===== config.mk =====
export PLATFORM = ihp-sg13g2
export DESIGN_NAME = upsampler
export DESIGN_NICKNAME = d
export VERILOG_FILES = /design/src/rtl/dsp_pkg.sv /design/src/rtl/sat_shift.sv /design/src/rtl/upsampler.sv
export SDC_FILE = /design/constraint.sdc
export NUM_CORES = 1
export LEC_CHECK = 0
export BUFFER_PORTS_ARGS = -buffer_cell sg13g2_buf_2
export CAP_MARGIN = 20
export CELL_PAD_IN_SITES_DETAIL_PLACEMENT = 1
export CELL_PAD_IN_SITES_GLOBAL_PLACEMENT = 1
export CORE_MARGIN = 20
export CORE_UTILIZATION = 40
export CTS_CLUSTER_DIAMETER = 50
export DETAILED_ROUTE_END_ITERATION = 10
export GPL_TIMING_DRIVEN = 0
export PLACE_DENSITY = 0.81
export SETUP_SLACK_MARGIN = 0.2
export SYNTH_ARGS = -nofsm -noshare
export SYNTH_HDL_FRONTEND = slang
export SYNTH_SLANG_ARGS = --single-unit

===== constraint.sdc =====
create_clock -name clk -period 1.1 [get_ports clk]
set_clock_uncertainty 0.2 [all_clocks]
set_input_delay 0.22 -clock clk [delete_from_list [all_inputs] [get_ports clk]]
set_output_delay 0.22 -clock clk [all_outputs]
set_load 0.01 [all_outputs]

===== src/rtl/dsp_pkg.sv =====
// dsp_pkg: shared DSP-chain constants, upsampler state encoding and the signed saturation helper.
package dsp_pkg;

    localparam int SAMPLE_W    = 16;
    localparam int ZERO_STUFF  = 0;
    localparam int SAMPLE_HOLD = 1;

    typedef enum logic {IDLE, EMIT} up_state_t;

    // Clamp a wide signed value into the range of a w-bit two's complement number.
    function automatic logic signed [63:0] sat(input logic signed [63:0] x, input int w);
        logic signed [63:0] hi;
        logic signed [63:0] lo;
        hi = (64'sd1 <<< (w - 1)) - 64'sd1;
        lo = -(64'sd1 <<< (w - 1));
        return (x > hi) ? hi : (x < lo) ? lo : x;
    endfunction

endpackage


===== src/rtl/sat_shift.sv =====
// sat_shift: combinational signed left shift by S bits, saturated back to N bits.
module sat_shift
    import dsp_pkg::*;
#(
    parameter int N = SAMPLE_W,
    parameter int S = 2
)(
    input  logic signed [N-1:0] i_x,
    output logic signed [N-1:0] o_y
);

    logic signed [63:0] w_wide;

    assign w_wide = 64'(i_x) <<< S;
    assign o_y    = N'(sat(w_wide, N));

endmodule


===== src/rtl/upsampler.sv =====
// upsampler: emits L output samples per accepted input, zero-stuffed (optional gain) or held,
// with a one-deep input buffer so the source keeps flowing while the current group drains.
module upsampler
    import dsp_pkg::*;
#(
    parameter int N    = SAMPLE_W,
    parameter int L    = 4,
    parameter int logL = 2,
    parameter int HOLD = ZERO_STUFF,
    parameter int GAIN = 1
)(
    input  logic                clk,
    input  logic                rst_n,
    input  logic                in_valid,
    output logic                in_ready,
    input  logic signed [N-1:0] sample,
    output logic                out_valid,
    input  logic                out_ready,
    output logic signed [N-1:0] sampleu,
    output logic                out_first,
    output logic [logL-1:0]     out_phase
);

    up_state_t          r_state, w_state_n;
    logic [logL-1:0]    r_phase, w_phase_n;
    logic signed [N-1:0] r_cur, w_cur_n;
    logic signed [N-1:0] r_nxt, w_nxt_n;
    logic               r_nxt_vld, w_nxt_vld_n;
    logic               w_acc, w_hs, w_last;
    logic signed [N-1:0] w_shift, w_scaled;

    sat_shift #(.N(N), .S(logL)) u_sat (.i_x(r_cur), .o_y(w_shift));

    assign w_acc  = in_valid && in_ready;
    assign w_hs   = out_valid && out_ready;
    assign w_last = r_phase == logL'(L - 1);

    always_ff @(posedge clk or negedge rst_n) begin
        if (!rst_n) begin
            r_state   <= IDLE;
            r_phase   <= '0;
            r_cur     <= '0;
            r_nxt     <= '0;
            r_nxt_vld <= 1'b0;
        end else begin
            r_state   <= w_state_n;
            r_phase   <= w_phase_n;
            r_cur     <= w_cur_n;
            r_nxt     <= w_nxt_n;
            r_nxt_vld <= w_nxt_vld_n;
        end
    end

    // L is a power of two, so the phase increment wraps to 0 at the end of a group.
    always_comb begin
        w_state_n   = r_state;
        w_phase_n   = r_phase;
        w_cur_n     = r_cur;
        w_nxt_n     = r_nxt;
        w_nxt_vld_n = r_nxt_vld;
        if (r_state == IDLE) begin
            if (w_acc) begin
                w_state_n = EMIT;
                w_cur_n   = sample;
                w_phase_n = '0;
            end
        end else begin
            if (w_hs) begin
                w_phase_n = r_phase + 1'b1;
                if (w_last) begin
                    if (r_nxt_vld) begin
                        w_cur_n     = r_nxt;
                        w_nxt_vld_n = 1'b0;
                    end else if (w_acc) begin
                        w_cur_n = sample;
                    end else begin
                        w_state_n = IDLE;
                    end
                end
            end
            if (w_acc && !(w_hs && w_last)) begin
                w_nxt_n     = sample;
                w_nxt_vld_n = 1'b1;
            end
        end
    end

    assign w_scaled  = (HOLD == SAMPLE_HOLD || GAIN == 0) ? r_cur : w_shift;
    assign in_ready  = !r_nxt_vld;
    assign out_valid = r_state == EMIT;
    assign out_phase = r_phase;
    assign out_first = out_valid && r_phase == '0;
    assign sampleu   = !out_valid ? '0 : (r_phase == '0) ? w_scaled : (HOLD == SAMPLE_HOLD) ? r_cur : '0;

endmodule


==> results of run 1 <==
-- logic make-up after synthesis --
logic type | share of synthesized area
flip-flops | 0.533
AND/OR/NAND/NOR | 0.138
XOR/XNOR | 0.00877
multiplexers | 0.0965
buffers and inverters | 0.0784
AO/OA/AOI/OAI | 0.146
-- sequential cells by signal, indices dropped and copies added (netlist names) --
signal and flops:
r_cur 16, out_phase 2, r_nxt 16, r_nxt_vld 1
out_valid 1
-- placed cells by master (no fill, tap or decap) --
cell | Yosys | final
nand2_2 | 0 | 2
a21oi_2 | 0 | 14
mux2_2 | 6 | 6
dfrbpq_2 | 0 | 6
nand2b_2 | 0 | 1
inv_1 | 19 | 19
nand3_1 | 2 | 2
dfrbpq_1 | 36 | 30
o21ai_1 | 19 | 19
buf_8 | 1 | 29
nor3_2 | 1 | 14
inv_4 | 0 | 2
or2_1 | 1 | 1
nand2b_1 | 3 | 2
nand2_1 | 3 | 1
dlygate4sd3_1 | 0 | 11
inv_8 | 0 | 1
and3_2 | 1 | 1
xor2_1 | 1 | 1
buf_16 | 0 | 16
nor2_2 | 0 | 2
a22oi_1 | 17 | 17
mux2_1 | 11 | 11
xnor2_1 | 1 | 1
and4_1 | 1 | 1
buf_4 | 1 | 13
inv_2 | 0 | 1
buf_1 | 10 | 28
nand3b_1 | 16 | 16
buf_2 | 5 | 45
-- worst register-to-register path, stage delays in order (launching register included) --
cell and delay, ps:
dfrbpq_2 200, buf_8 80, buf_16 70, nand2b_1 130
buf_8 110, buf_16 80, buf_16 70, buf_16 70
buf_1 70, o21ai_1 120, a22oi_1 110
-- through the flow --
stage | cell area, µm² | setup WS, ps | util
2_1_floorplan | 3740 | -71.2 | -
6_report | 5790 | -378 | 0.735
3_3_place_gp | 4100 | -280 | 0.520
4_1_cts | 5270 | -339 | 0.668
3_5_place_dp | 4230 | -626 | 0.536
5_1_grt | 5790 | -453 | 0.735
-- timing repair --
item | CTS | global route
hold buffers | 7 | 4
endpoints found under the hold margin | 8 | 4
pin swaps | 18 | 23
resized for setup | 76 | 33
setup buffers | 24 | 20
endpoints found under the setup margin | 88 | 59
-- final cells by class --
cell class,count,area [µm²],share of cell area
flip-flops and latches,36,1770,0.306
multi-input cells,112,1480,0.255
repair buffers,113,1780,0.307
inverters,19,129,0.0222
clock buffers,12,152,0.0263
clock inverters,4,21.8,0.00376
plain buffers,17,459,0.0792
-- power groups by stage --
stage	Sequential [µW]	Combinational (µW)	Clock, µW
4_1_cts	2880	3490	665
5_1_grt	2970	4540	765
3_3_place_gp	2880	2370	0
2_1_floorplan	2850	1830	0
3_5_place_dp	2910	2510	0
6_report	2940	4280	698
-- routing by layer --
metal   wire length (µm)  global-route usage
Metal5                12                   0
Metal3              4430               0.112
Metal4               459                   0
Metal2              6320               0.195
-- how the worst max path moves through the flow --
stage / slack [ps] / from / to
2_1_floorplan: -70 / out_ready / r_nxt[0]
3_5_place_dp: -630 / r_nxt_vld / r_nxt[2]
3_3_place_gp: -280 / out_ready / r_nxt[1]
5_1_grt: -450 / out_phase[0] / sampleu[1]
6_report: -380 / out_phase[0] / sampleu[1]
4_1_cts: -340 / r_cur[13] / sampleu[1]
==> results.ini, run 1 <==
[floorplanning]
coreArea_um2=7890
start_util=0.420
num_rows=23
pin_count=41
die_w_um=131
dieArea_um2=17200
fp.dieH_um=131
num_tap_cells=0

[synthesis]
synth_area_leader_cell=dfrbpq_1
synth_common_cells=36 x dfrbpq_1, 19 x inv_1, 19 x o21ai_1
synth-main-ff-cell=dfrbpq_1
ys_seq_area_frac=0.533
netlist_instances=184
yosysMostFrequentCell=dfrbpq_1
syn-cell-area_um2=3310
avgSynthCellArea_um2=18.0
yosysWarnings=1
synth_cell_types=23
ys_ff_latch=36
syn_nets=204
yosysTopAreaCellShare=0.533
synth.area.top_cells=dfrbpq_1 53%, nand3b_1 6.1%, mux2_1 6.0%

[min_path]
hp-start=sample[15]
holdPathEnd=r_nxt[15]
hold_depth=2
hold_class=input pin to flop

[sta]
drv_fanout=0
setup_ws_ps=-378
tns_ps=-12670
rsz0062_at_grt=yes
setup_viol=53
slew_violations=0
min_period_ps=1480
clock.fmax_ghz=0.677
hold_viol_final=0
worstMarginPinSlew_ps=255
finalCritPeriodShare=1.34
slew_headroom=0.898
whs_ps=15.0

[clock_network]
cts_root_buffer=buf_4
cts_tree=done
insertion_delay_ps=230
clk_pin_slew_ps=50
clock_sinks=36
cts_made_buffers=9
htreeDepth=3
clk_path_buf_depth=2

[layout]
area_growth_pct=75.0
n_fill_cell=434
drive_gt1_frac=0.489
num_antenna_cells=0
nNetsFinal=328
instances_no_fill=313

[global_route]
grt_pass1_wl_um=14000
grt_max_degree=9
grt_usage=0.0740
antenna_found_initial=0
grt_pass1_vias=1939
grt_overflow=0

[detailed_routing]
wl_per_cell_um=35.8
finalWirelength_um=11200
drt_iter0_drc=83
dr_total_vias=1966
dr.pass1.iters=4
via_per_inst=6.28
drtAntennaViolNets=0
drc_errors=0

[power]
power_leakage_uw=0.167
seqPwrFrac=0.371
p_int_uw=5530
irDropWorstVdd_v=0.0166
pwr-share-comb=0.541
switchingPower_uw=2390
pwr-share-clk=0.088
power.density_nw_per_um2=1370
swShare=0.302
finalPower_uw=7910

[outcome]
outcome=finished with violations
failed_checks=setup timing

[worst_setup_path]
crit_arrival_ps=1060
ff2ff_setup_slack_ps=-340
cpMostUsedCell=buf_1
crit_buf_inv=4
cp_num_cells=6
rr_startpoint=r_nxt_vld
setup.worst_path.start_class=flop
reg2reg_depth=10
critical-path-top-delay-family=buffers and inverters
cp_slowest_cell=dfrbpq_2
max_stage_delay_ps=210
path_class=flop to output pin
cp_cell_sequence=nor2_2 > buf_1 > buf_1 > and4_1 > buf_2 > buf_8
crit_path_max_fanout=2
end_kind=output pin
timing.rr.end=r_cur[7]
required_ps=680

[placement]
io_buffer_count=40
place_hpwl_um=5760
gp_congestion=0.502
dp.cells=242

[run]
drv_cap=0

Power figures use the tool's default switching activity.
==> inputs of run 2 (changes only) <==
Settings changed: PLACE_DENSITY 0.81 to 0.84.
==> run 2 against run 1 <==
Effect of this change:
- the run still ends with setup timing unresolved
- clock-buffer cell count is the same
- setup slack lost 50 ps
- power grew 4.1%
- register-to-register slack is essentially flat
- largest power group unchanged
==> results.ini, run 2 (same netlist as run 1, synthesis figures left out) <==
[detailed_routing]
dr_total_vias=2168  ; +10%
drtAntennaViolNets=0  ; unchanged
drt_iter0_drc=143  ; +72%
dr.pass1.iters=4  ; unchanged
wl_per_cell_um=40.4  ; +13%
via_per_inst=6.78  ; +7.9%
finalWirelength_um=12900  ; +15%
drc_errors=0  ; unchanged

[power]
power.density_nw_per_um2=1370  ; +0.62%
irDropWorstVdd_v=0.0168  ; +1.1%
power_leakage_uw=0.159  ; -5.0%

[worst_setup_path]
crit_arrival_ps=1110  ; +50 ps
path_class=flop to output pin
end_kind=output pin
ff2ff_setup_slack_ps=-330  ; about the same
timing.rr.end=r_cur[12]
required_ps=680  ; about the same
setup.worst_path.start_class=flop
reg2reg_depth=9  ; -1
crit_path_max_fanout=8  ; +6
rr_startpoint=out_phase[1]

[min_path]
holdPathEnd=r_nxt_vld
hold_depth=3  ; +1
hold_class=input pin to flop
hp-start=in_valid

[floorplanning]
fp.dieH_um=131  ; unchanged
num_rows=23  ; unchanged
pin_count=41  ; unchanged
dieArea_um2=17200  ; unchanged
die_w_um=131  ; unchanged
num_tap_cells=0  ; unchanged
start_util=0.420  ; unchanged
coreArea_um2=7890  ; unchanged

[clock_network]
clock_sinks=36  ; unchanged
cts_made_buffers=9  ; unchanged
clk_pin_slew_ps=40  ; about the same
clk_path_buf_depth=2  ; unchanged
htreeDepth=3  ; unchanged
cts_tree=done
insertion_delay_ps=230  ; about the same
cts_root_buffer=buf_4

[global_route]
grt_overflow=0  ; unchanged
grt_pass1_vias=1986  ; +2.4%
grt_usage=0.0821  ; +0.00808
grt_max_degree=9  ; unchanged
grt_pass1_wl_um=15100  ; +7.8%
antenna_found_initial=0  ; unchanged

[sta]
min_period_ps=1530  ; +50.4 ps
clock.fmax_ghz=0.654  ; -3.3%
worstMarginPinSlew_ps=161  ; -93.9 ps
hold_viol_final=0  ; unchanged
slew_headroom=0.936  ; +0.0375
finalCritPeriodShare=1.39  ; +0.0458
drv_fanout=0  ; unchanged
tns_ps=-16060  ; -3390 ps
slew_violations=0  ; unchanged
rsz0062_at_grt=yes
setup_ws_ps=-429  ; -50.4 ps
setup_viol=55  ; +3.8%

[placement]
io_buffer_count=40  ; unchanged
place_hpwl_um=5730  ; -0.45%
pre_cts_ws_ps=-630  ; -4.30 ps
gp_congestion=0.504  ; +0.50%

[layout]
drive_gt1_frac=0.509  ; +0.0206
num_antenna_cells=0  ; unchanged
layout_common_cells=53 x buf_2, 30 x dfrbpq_1, 29 x buf_8
nNetsFinal=335  ; +2.1%
n_fill_cell=420  ; -3.2%
area_growth_pct=81.0
final_common_cell=buf_2

[outcome]
failed_checks=setup timing
outcome=finished with violations

[run]
drv_cap=0  ; unchanged

-- run 2: cell types whose count changed in the layout (fill, tap and decap cells not counted) --
cell and delta:
a21oi_2 -1, buf_2 +8, buf_16 +3, buf_1 -7, dlygate4sd3_1 +3, a21oi_1 +1
-- run 2: timing repair --
item,in CTS,in global routing
setup buffers,32,15
hold buffers,6,8
resized for setup,92,33
pin swaps,14,11
endpoints found under the hold margin,7,8
endpoints found under the setup margin,73,63
-- run 2: worst max-delay path by stage --
stage,start,to,slack (ps),cells after the start
2_1_floorplan,out_ready,r_nxt[0],-70,4
3_3_place_gp,out_ready,r_nxt[14],-270,5
3_5_place_dp,r_nxt_vld,r_cur[10],-630,9
4_1_cts,r_cur[13],sampleu[1],-360,7
5_1_grt,r_cur[15],sampleu[1],-520,6
6_report,out_valid,sampleu[7],-430,7
-- run 2: through the flow --
step	power [µW]	area (µm²)	instances	hold WS, ps	utilization
after floorplan	4680	3740	184	78.1	-
after global placement	5250	4100	224	92.4	0.520
after detailed placement	5410	4240	243	97.0	0.537
after CTS	7230	5500	297	-3.92	0.697
after global routing	8540	5990	320	10.8	0.760
final	8240	5990	320	19.2	0.760
-- run 2: layout make-up --
class	instances	area, µm²	area share
Timing Repair Buffer	120	1960	0.327
Clock buffer	12	152	0.0254
Buffer	17	481	0.0802
Multi-Input combinational cell	112	1470	0.246
Inverter	19	129	0.0215
Sequential cell	36	1770	0.296
Clock inverter	4	21.8	0.00363
-- run 2: routing by layer --
layer	GRT usage	vias to the layer above	wire, µm
Metal5	0	-	36
Metal4	0.00136	2	962
Metal3	0.112	133	4950
Metal2	0.231	1086	6980
Metal1	-	947	-
-- run 2: critical path: stages, from the launching register on --
cell and delay, ps:
dfrbpq_2 210, buf_8 90, buf_2 80, nand2_2 100, buf_8 110, buf_16 80, nor3_2 90, buf_2 120
-- run 2: where the power goes --
| group | internal (µW) | switching (µW) |
|---|---|---|
| combinational | 2660 | 1890 |
| sequential | 2650 | 305 |
| clock | 343 | 383 |
==> inputs of run 3 (changes only) <==
==> constraint.sdc (replaced) <==
create_clock -name clk -period 1.1 [get_ports clk]
set_clock_uncertainty 0.2 [all_clocks]
set_input_delay 0.165 -clock clk [delete_from_list [all_inputs] [get_ports clk]]
set_output_delay 0.165 -clock clk [all_outputs]
set_load 0.01 [all_outputs]
==> run 3 against run 2 <==
Effect of this change:
- the flow finishes with violations (hold timing, setup timing)
- combinational power increased by 10%
- design area increased by 4.8%
- non-clock buffer count increased by 4
- register-to-register slack got worse by 20 ps
- global-route usage increased by 1.4 points
- setup slack improved by 18 ps
- critical path type unchanged
==> results.ini, run 3 (same netlist as run 1, synthesis figures left out) <==
[detailed_routing]
drt_iter0_drc=179  ; +25%
finalWirelength_um=14300  ; +11%
drtAntennaViolNets=0  ; unchanged
via_per_inst=6.98  ; +3.0%
dr.pass1.iters=4  ; unchanged
drc_errors=0  ; unchanged
dr_total_vias=2261  ; +4.3%
wl_per_cell_um=44.3  ; +9.6%

[sta]
slew_headroom=0.891  ; -0.0445
setup_ws_ps=-411  ; +17.5 ps
min_period_ps=1510  ; -17.5 ps
setup_viol=54  ; -1.8%
hold_viol_final=1  ; +1
slew_violations=0  ; unchanged
rsz0062_at_grt=yes
clock.fmax_ghz=0.662  ; +1.2%
drv_fanout=0  ; unchanged
worstMarginPinSlew_ps=273  ; +112 ps
finalCritPeriodShare=1.37  ; -0.0159
tns_ps=-13940  ; +2110 ps
whs_ps=-18.5  ; -37.7 ps

[global_route]
antenna_found_initial=0  ; unchanged
grt_max_degree=9  ; unchanged
grt_pass1_wl_um=17400  ; +15%
grt_usage=0.0961  ; +0.0139
grt_overflow=0  ; unchanged
grt_pass1_vias=2098  ; +5.6%

[floorplanning]
fp.dieH_um=131  ; unchanged
die_w_um=131  ; unchanged
dieArea_um2=17200  ; unchanged
start_util=0.420  ; unchanged
coreArea_um2=7890  ; unchanged
num_tap_cells=0  ; unchanged
pin_count=41  ; unchanged
num_rows=23  ; unchanged

[clock_network]
cts_made_buffers=9  ; unchanged
cts_tree=done
cts_root_buffer=buf_4
clk_path_buf_depth=2  ; unchanged
insertion_delay_ps=240  ; about the same
hold_buffers=17  ; +11
clock_sinks=36  ; unchanged
htreeDepth=3  ; unchanged
clk_pin_slew_ps=50  ; about the same

[worst_setup_path]
crit_arrival_ps=1150  ; +40 ps
cp_cell_sequence=or2_1 > buf_8 > buf_16 > buf_16 > buf_1 > a21oi_2 > nor3_2 > buf_2
critical-path-top-delay-family=buffers and inverters
cpMostUsedCell=buf_16
setup.worst_path.start_class=flop
max_stage_delay_ps=200  ; about the same
path_class=flop to output pin
required_ps=730  ; +50 ps
end_kind=output pin
crit_path_max_fanout=8  ; unchanged
cp_slowest_cell=dfrbpq_2
crit_buf_inv=5  ; unchanged

[layout]
instances_no_fill=324  ; +1.3%
area_growth_pct=89.6
nNetsFinal=339  ; +1.2%
final_common_cell=buf_2
fin_util=0.796  ; +0.0361
drive_gt1_frac=0.506  ; -0.00320
n_fill_cell=389  ; -7.4%
num_antenna_cells=0  ; unchanged
layout_common_cells=47 x buf_2, 30 x buf_8, 30 x dfrbpq_1

[power]
power.density_nw_per_um2=1400  ; +1.6%
p_int_uw=5960  ; +5.3%
pwr-share-comb=0.573  ; +0.020
irDropWorstVdd_v=0.0123  ; -27%
power_leakage_uw=0.148  ; -6.8%
swShare=0.321  ; +0.00717
pwr-share-clk=0.087  ; about the same
switchingPower_uw=2810  ; +8.9%
seqPwrFrac=0.341  ; -0.018

[run]
drv_cap=0  ; unchanged

[min_path]
hold_class=input pin to flop

[outcome]
failed_checks=hold timing, setup timing
outcome=finished with violations

[placement]
place_hpwl_um=5710  ; -0.34%
gp_congestion=0.518  ; +2.8%
dp.cells=243  ; unchanged
io_buffer_count=40  ; unchanged

## run 3: repair_timing
action	CTS	global route
hold endpoints to repair	28	1
setup endpoints to repair	73	65
resized for setup	97	38
setup buffers	32	16
pin swaps	36	22
## run 3: worst reg2reg max path, stage by stage (launching register included)
cell	delay, ps
dfrbpq_2	210
buf_8	80
buf_16	70
and3_2	120
buf_1	80
nand2b_1	130
buf_8	110
buf_16	70
buf_16	70
a22oi_1	140
## run 3: power by group through the flow
stage                     registers [µW]  clock network, µW  logic [µW]
final                               2990                760        5020
after global routing                3020                816        5230
after CTS                           2870                668        3890
after detailed placement            2900                  0        2520
after global placement              2880                  0        2370
after floorplan                     2850                  0        1830
## run 3: worst paths after layout
| check | start | end | slack, ps | depth (start not counted) |
|---|---|---|---|---|
| min | in_valid | r_nxt_vld | -20 | 3 |
| min in group asynchronous | rst_n | r_nxt[3] | 40 | 2 |
| min reg2reg | r_cur[6] | r_cur[6] | 130 | 2 |
| max in group asynchronous | rst_n | r_cur[7] | 260 | 4 |
| max reg2reg | out_phase[1] | r_cur[3] | -350 | 9 |
| max | r_cur[14] | sampleu[12] | -410 | 8 |
## run 3: per-stage QoR
| stage | total power, µW | instance area [µm²] | worst slack, ps |
|---|---|---|---|
| 5_1_grt | 9070 | 6280 | -488 |
| 6_report | 8770 | 6280 | -411 |
| 3_5_place_dp | 5420 | 4240 | -597 |
| 4_1_cts | 7430 | 5770 | -314 |
| 2_1_floorplan | 4680 | 3740 | -70.2 |
| 3_3_place_gp | 5250 | 4100 | -223 |
## run 3: area by class of cell
| cell class | count | area, µm² | share of cell area |
|---|---|---|---|
| buffer | 17 | 486 | 0.0774 |
| clock buffer | 12 | 152 | 0.0243 |
| clock inverter | 4 | 21.8 | 0.00347 |
| inverter | 19 | 122 | 0.0194 |
| multi-input combinational | 112 | 1470 | 0.234 |
| sequential | 36 | 1770 | 0.283 |
| timing repair buffer | 124 | 2260 | 0.359 |
## run 3: metal layers
layer	wire length, µm	GRT usage
Metal3	5390	0.127
Metal4	1180	0.00572
Metal2	7720	0.272
Metal5	47	0
